## src/rtl/camera_pattern_source.sv

```systemverilog
// camera_pattern_source: transmit side of an 8-bit parallel camera link.
// Emits timed frames (v_sync / blank / active / blank) carrying a synthetic
// pattern. There are two bytes per pixel and one byte per pclk period. pclk
// is a registered divide-by-2 of clk_25.
module camera_pattern_source #(
  parameter int H_ACTIVE    = 640,
  parameter int H_BLANK     = 144,
  parameter int V_ACTIVE    = 480,
  parameter int VSYNC_LINES = 3,
  parameter int V_BACK      = 17,
  parameter int V_FRONT     = 10
) (
  input  logic       clk_25,
  input  logic       reset_n,
  input  logic       enable,
  input  logic [1:0] mode,
  input  logic [7:0] fill,
  output logic       pclk,
  output logic [7:0] data_out,
  output logic       h_ref,
  output logic       v_sync,
  output logic       busy,
  output logic       frame_done
);

  localparam int LB   = 2 * (H_ACTIVE + H_BLANK);
  localparam int BW   = $clog2(LB);
  localparam int LM0  = (VSYNC_LINES > V_BACK) ? VSYNC_LINES : V_BACK;
  localparam int LM1  = (V_ACTIVE > V_FRONT) ? V_ACTIVE : V_FRONT;
  localparam int LMAX = (LM0 > LM1) ? LM0 : LM1;
  localparam int LW   = (LMAX > 1) ? $clog2(LMAX) : 1;

  localparam logic [BW-1:0] B_LAST = BW'(LB - 1);
  localparam logic [BW-1:0] B_ACT  = BW'(2 * H_ACTIVE);

  // Zero-sized timing fields make no sense; refuse to elaborate.
  generate
    if (H_ACTIVE == 0 || H_BLANK == 0 || V_ACTIVE == 0 ||
        VSYNC_LINES == 0 || V_BACK == 0 || V_FRONT == 0) begin : g_bad_param
      $error("camera_pattern_source: all timing parameters must be non-zero");
    end
  endgenerate

  typedef enum logic [2:0] {
    S_IDLE, S_VSYNC, S_VBACK, S_ACTIVE, S_VFRONT
  } state_t;

  state_t          state;
  logic [BW-1:0]   bcnt;
  logic [LW-1:0]   lcnt;
  logic [1:0]      mode_q;
  logic [7:0]      fill_q;

  logic [7:0]      col8, row8, pat;
  logic            hr_nxt, vs_nxt;

  // Index of the last line in each timed state.
  function automatic logic [LW-1:0] last_line(input state_t s);
    case (s)
      S_VSYNC:  return LW'(VSYNC_LINES - 1);
      S_VBACK:  return LW'(V_BACK - 1);
      S_ACTIVE: return LW'(V_ACTIVE - 1);
      S_VFRONT: return LW'(V_FRONT - 1);
      default:  return '0;
    endcase
  endfunction

  // Pattern byte and sync levels for the slot the counters point at.
  // In ACTIVE the line counter is the row index.
  always_comb begin
    col8   = 8'(bcnt[BW-1:1]);
    row8   = 8'(lcnt);
    hr_nxt = (state == S_ACTIVE) && (bcnt < B_ACT);
    vs_nxt = (state == S_VSYNC);
    pat    = 8'h00;
    case (mode_q)
      2'b00:   pat = fill_q;
      2'b01:   pat = bcnt[0] ? row8 : col8;
      2'b10:   pat = {col8[7:6], 6'b0};
      default: pat = (col8[3] ^ row8[3]) ? 8'hFF : 8'h00;
    endcase
  end

  // Frame sequencer: outputs move on pclk falling, counters on pclk rising.
  // The last slot's rising edge is kept after the frame ends; IDLE with pclk=1
  // is that trailing half-period, after which pclk parks low.
  always_ff @(posedge clk_25 or negedge reset_n) begin
    if (!reset_n) begin
      state      <= S_IDLE;
      bcnt       <= '0;
      lcnt       <= '0;
      mode_q     <= 2'b00;
      fill_q     <= 8'h00;
      pclk       <= 1'b0;
      data_out   <= 8'h00;
      h_ref      <= 1'b0;
      v_sync     <= 1'b0;
      busy       <= 1'b0;
      frame_done <= 1'b0;
    end else begin
      frame_done <= 1'b0;
      if (state == S_IDLE) begin
        if (pclk) begin
          pclk     <= 1'b0;
          busy     <= 1'b0;
          data_out <= 8'h00;
          h_ref    <= 1'b0;
          v_sync   <= 1'b0;
        end else if (enable) begin
          state  <= S_VSYNC;
          pclk   <= 1'b1;
          busy   <= 1'b1;
          bcnt   <= '0;
          lcnt   <= '0;
          mode_q <= mode;
          fill_q <= fill;
        end
      end else begin
        pclk <= ~pclk;
        if (pclk) begin
          data_out <= hr_nxt ? pat : 8'h00;
          h_ref    <= hr_nxt;
          v_sync   <= vs_nxt;
        end else if (bcnt != B_LAST) begin
          bcnt <= bcnt + 1'b1;
        end else begin
          bcnt <= '0;
          if (lcnt != last_line(state)) begin
            lcnt <= lcnt + 1'b1;
          end else begin
            lcnt <= '0;
            case (state)
              S_VSYNC:  state <= S_VBACK;
              S_VBACK:  state <= S_ACTIVE;
              S_ACTIVE: state <= S_VFRONT;
              default: begin
                frame_done <= 1'b1;
                if (enable) begin
                  state  <= S_VSYNC;
                  mode_q <= mode;
                  fill_q <= fill;
                end else begin
                  state <= S_IDLE;
                end
              end
            endcase
          end
        end
      end
    end
  end

endmodule

```

## config.mk

```make
export PLATFORM = asap7
export DESIGN_NAME = camera_pattern_source
export DESIGN_NICKNAME = d
export VERILOG_FILES = /design/src/rtl/camera_pattern_source.sv
export SDC_FILE = /design/constraint.sdc
export NUM_CORES = 1
export LEC_CHECK = 0
export BUFFER_PORTS_ARGS = -buffer_cell BUFx2_ASAP7_75t_R
export CELL_PAD_IN_SITES_DETAIL_PLACEMENT = 0
export CELL_PAD_IN_SITES_GLOBAL_PLACEMENT = 1
export CORE_MARGIN = 2
export CORE_UTILIZATION = 53
export CORNER = BC
export CTS_CLUSTER_SIZE = 12
export DETAILED_ROUTE_END_ITERATION = 6
export PLACE_DENSITY = 0.9
export SLEW_MARGIN = 20
export SYNTH_ARGS = -nofsm -noshare
export SYNTH_HDL_FRONTEND = slang
export SYNTH_SLANG_ARGS = --single-unit
```

## constraint.sdc

```tcl
# times in ps, capacitances in fF
create_clock -name clk_25 -period 441 [get_ports clk_25]
set_input_delay 44.1 -clock clk_25 [delete_from_list [all_inputs] [get_ports clk_25]]
set_output_delay 44.1 -clock clk_25 [all_outputs]
set_load 5 [all_outputs]
```

==> results_tabular.tex <==
\begin{tabular}{lr}
\hline
Metric & Value \\
\hline
\multicolumn{2}{l}{\textbf{Outcome}} \\
\quad Result of the run & completed \\
\multicolumn{2}{l}{\textbf{Timing}} \\
\quad Min setup slack post-route & 164.3 ps \\
\quad RSZ-0062 raised after global routing & false \\
\quad Post-Route Hold Slack & 26.24 ps \\
\quad Max Slew Vio Count & 0 \\
\quad Total Neg Setup Slack & 0 ps \\
\quad Fmax achieved & 3.614 GHz \\
\quad Tcrit/Tclk final & 62.75\% \\
\quad Final Critical Period & 276.7 ps \\
\quad Worst-case clock skew & 5.361 ps \\
\quad Final number of setup-violating endpoints & 0 \\
\quad Final hold violation count & 0 \\
\quad Transition time at the pin with the least slew margin & 150.4 ps \\
\quad Tightest slew margin relative to the limit & 53.01\% \\
\multicolumn{2}{l}{\textbf{Worst setup path}} \\
\quad Register-to-register setup slack & 164 ps \\
\quad WP data arrival & 305 ps \\
\quad Class of the most critical setup path & reg -> reg \\
\quad R2r worst-path depth & 6 \\
\quad Reg2reg end & mode\_q[1] \\
\quad Critical path launch point type & flop \\
\quad Worst Setup End Kind & flop \\
\quad Peak fanout along the critical path & 21 \\
\quad Required time at the endpoint of the critical path & 469 ps \\
\quad Critical register-to-register path startpoint & state[2] \\
\multicolumn{2}{l}{\textbf{CTS}} \\
\quad Clock tree from TritonCTS & done \\
\quad H-tree lvl count & 2 \\
\quad Count of hold buffers inserted by post-cts repair & 0 \\
\quad Root Buffer & BUFx2\_ASAP7\_75t\_R \\
\quad Clock tree sinks & 46 \\
\quad Clock Tree Buf Depth & 2 \\
\quad CTS buffer count & 5 \\
\quad Clock-pin slew on the worst setup and hold paths & 32 ps \\
\quad Post-cts sizing count & 0 \\
\quad Setup Buffers After CTS & 0 \\
\quad Worst skew pair latency & 42 ps \\
\multicolumn{2}{l}{\textbf{Finish}} \\
\quad Final non-filler cell total & 460 \\
\quad Area growth syn-to-layout & 9.987\% \\
\quad Fraction of layout cells with a size suffix above 1 & 22.08\% \\
\quad Post-layout instance area & 49.94 um2 \\
\quad Commonest cells after routing, fill and taps aside & DFFASRHQNx1\_ASAP7\_75t\_R, TIEHIx1\_ASAP7\_75t\_R, INVx1\_ASAP7\_75t\_R \\
\quad Total Nets Final & 406 \\
\quad Utilization after layout & 61.05\% \\
\quad Antenna diode instance count & 0 \\
\quad Filler cell count & 458 \\
\multicolumn{2}{l}{\textbf{Routing}} \\
\quad DR vias/cell & 7.343 \\
\quad Overall via count from detail\_route & 3378 \\
\quad Final wirelength & 940 um \\
\quad Iteration-0 DRC Markers & 125 \\
\quad Routed length per instance & 2.043 um \\
\quad Number of nets with antenna violations after routing & 0 \\
\quad Initial DRT Pass Iterations & 4 \\
\quad Number of remaining DRC errors & 0 \\
\multicolumn{2}{l}{\textbf{Power}} \\
\quad Part of the total power dissipated in the clock network & 40.5\% \\
\quad Power share of the sequential group & 52.3\% \\
\quad Internal Power & 117.8 uW \\
\quad Post-layout total power & 177.9 uW \\
\quad Total net switching power & 60.09 uW \\
\quad Maximum vdd ir drop & 1.252 mV \\
\quad Power density over the cells & 3562 nW/um2 \\
\quad Net Sw Frac & 33.78\% \\
\quad Leakage power figure & 26.77 nW \\
\quad Combinational group share of total power & 7.2\% \\
\multicolumn{2}{l}{\textbf{Floorplanning}} \\
\quad Placement Rows & 33 \\
\quad Boundary Pins & 26 \\
\quad DIE AREA & 175.7 um2 \\
\quad Die X-Extent & 13.26 um \\
\quad Height of the chip & 13.26 um \\
\quad Effective utilization at floorplan & 55.51\% \\
\quad Core box area & 81.79 um2 \\
\multicolumn{2}{l}{\textbf{GRT}} \\
\quad Total global routing track utilization & 6.316\% \\
\quad Pin count of the biggest net entering global routing & 47 \\
\quad Global-route wire length before repair & 1487 um \\
\quad Remaining global-route overflow & 0 \\
\quad Via count of the first global-routing pass & 2967 \\
\multicolumn{2}{l}{\textbf{Placed design}} \\
\quad Hpwl dp & 704.9 um \\
\quad Placed Instance Area & 49.35 um2 \\
\quad Port bufs & 25 \\
\quad Placer's final routability congestion estimate & 0.5999 \\
\quad Cell Count Post-Placement & 452 \\
\quad Worst-case setup slack after placement & 169.0 ps \\
\multicolumn{2}{l}{\textbf{Logic synthesis}} \\
\quad Yosys reg bits & 46 \\
\quad Most used flip-flop cell after synthesis & DFFASRHQNx1\_ASAP7\_75t\_R \\
\quad Cell variety after synth & 40 \\
\quad Sequential-to-total area share from yosys stat & 38.41\% \\
\quad Netlist area before placement & 45.40 um2 \\
\quad Synthesis warning total & 1 \\
\quad Synth async-reset ratio & 100.0\% \\
\quad Cell count after synthesis & 339 \\
\quad Average size of a mapped cell & 0.1339 um2 \\
\multicolumn{2}{l}{\textbf{Run}} \\
\quad Max\_cap viols & 0 \\
\multicolumn{2}{l}{\textbf{Hold path}} \\
\quad Hold crit path type & in -> async \\
\hline
\end{tabular}
## routing by layer
metal	track usage (%)	vias to the layer above	routed length, um
M1	-	1269	-
M2	14.60	1878	362
M3	12.96	210	471
M4	1.826	21	87
M5	1.186	0	18
M6	0	0	0
M7	0	-	0
## logic make-up (layout without fill, tap and decap cells)
family	count (synthesis)	after routing	synth area share (%)
simple gates	130	130	27.33
other cells	1	46	0.09634
compound gates	88	88	23.70
xor+xnor	6	6	2.152
buf+inv	68	78	8.317
flops	46	46	38.41
## final cells by class
| cell class | count | area, um2 | share of cell area [%] |
|---|---|---|---|
| tie cells | 46 | 2.012 | 4.029 |
| repair buffers | 26 | 1.910 | 3.825 |
| flip-flops and latches | 46 | 17.44 | 34.92 |
| clock buffers | 7 | 0.5103 | 1.022 |
| clock inverters | 1 | 0.07290 | 0.1460 |
| inverters | 44 | 1.925 | 3.854 |
| multi-input cells | 224 | 24.14 | 48.35 |
| well taps | 66 | 1.925 | 3.854 |
## cells in the mapped netlist (6+ instances only)
cell type	number	area, um2
AND2x2_ASAP7_75t_R	7	0.6124
AND3x1_ASAP7_75t_R	31	2.712
AND4x1_ASAP7_75t_R	12	1.225
AO21x1_ASAP7_75t_R	22	1.925
AO221x1_ASAP7_75t_R	6	0.8748
AOI211x1_ASAP7_75t_R	8	1.400
BUFx2_ASAP7_75t_R	21	1.531
DFFASRHQNx1_ASAP7_75t_R	46	17.44
INVx1_ASAP7_75t_R	44	1.925
NAND2x1_ASAP7_75t_R	24	2.100
OA211x2_ASAP7_75t_R	12	1.400
OA21x2_ASAP7_75t_R	8	0.8165
OAI21x1_ASAP7_75t_R	9	1.050
OAI22x1_ASAP7_75t_R	6	0.8748
OR3x1_ASAP7_75t_R	22	1.925
OR4x1_ASAP7_75t_R	6	0.6124
## worst max-delay path: stages (launching register included)
cell                     delay (ps)
DFFASRHQNx1_ASAP7_75t_R          46
INVx1_ASAP7_75t_R                50
AND4x1_ASAP7_75t_R               24
OA21x2_ASAP7_75t_R               18
OR3x1_ASAP7_75t_R                47
NAND2x1_ASAP7_75t_R              45
OA211x2_ASAP7_75t_R              30
## flip-flops by register name, indices dropped and copies added, names as in the netlist
signal	flops
busy	1
mode_q	2
pclk	1
frame_done	1
data_out	8
state	3
h_ref	1
lcnt	9
fill_q	8
bcnt	11
v_sync	1
## power groups by stage
stage | logic (mW) | registers [mW] | clock network [mW]
after global placement | 0.0126 | 0.0961 | 0
after CTS | 0.0126 | 0.0930 | 0.0729
final | 0.0128 | 0.0930 | 0.0721
after floorplan | 0.00648 | 0.0961 | 0
after detailed placement | 0.0126 | 0.0961 | 0
after global routing | 0.0137 | 0.0930 | 0.0759
## how the worst max path moves through the flow
stage                   from   endpoint  slack [ps]
finish              state[2]  mode_q[1]         164
global route        state[2]  fill_q[5]         154
CTS                     pclk    lcnt[8]         166
detailed placement   bcnt[0]    lcnt[7]         169
global placement     bcnt[0]    lcnt[7]         171
floorplan            bcnt[0]    lcnt[7]         189
(Power assumes the default switching activity.)
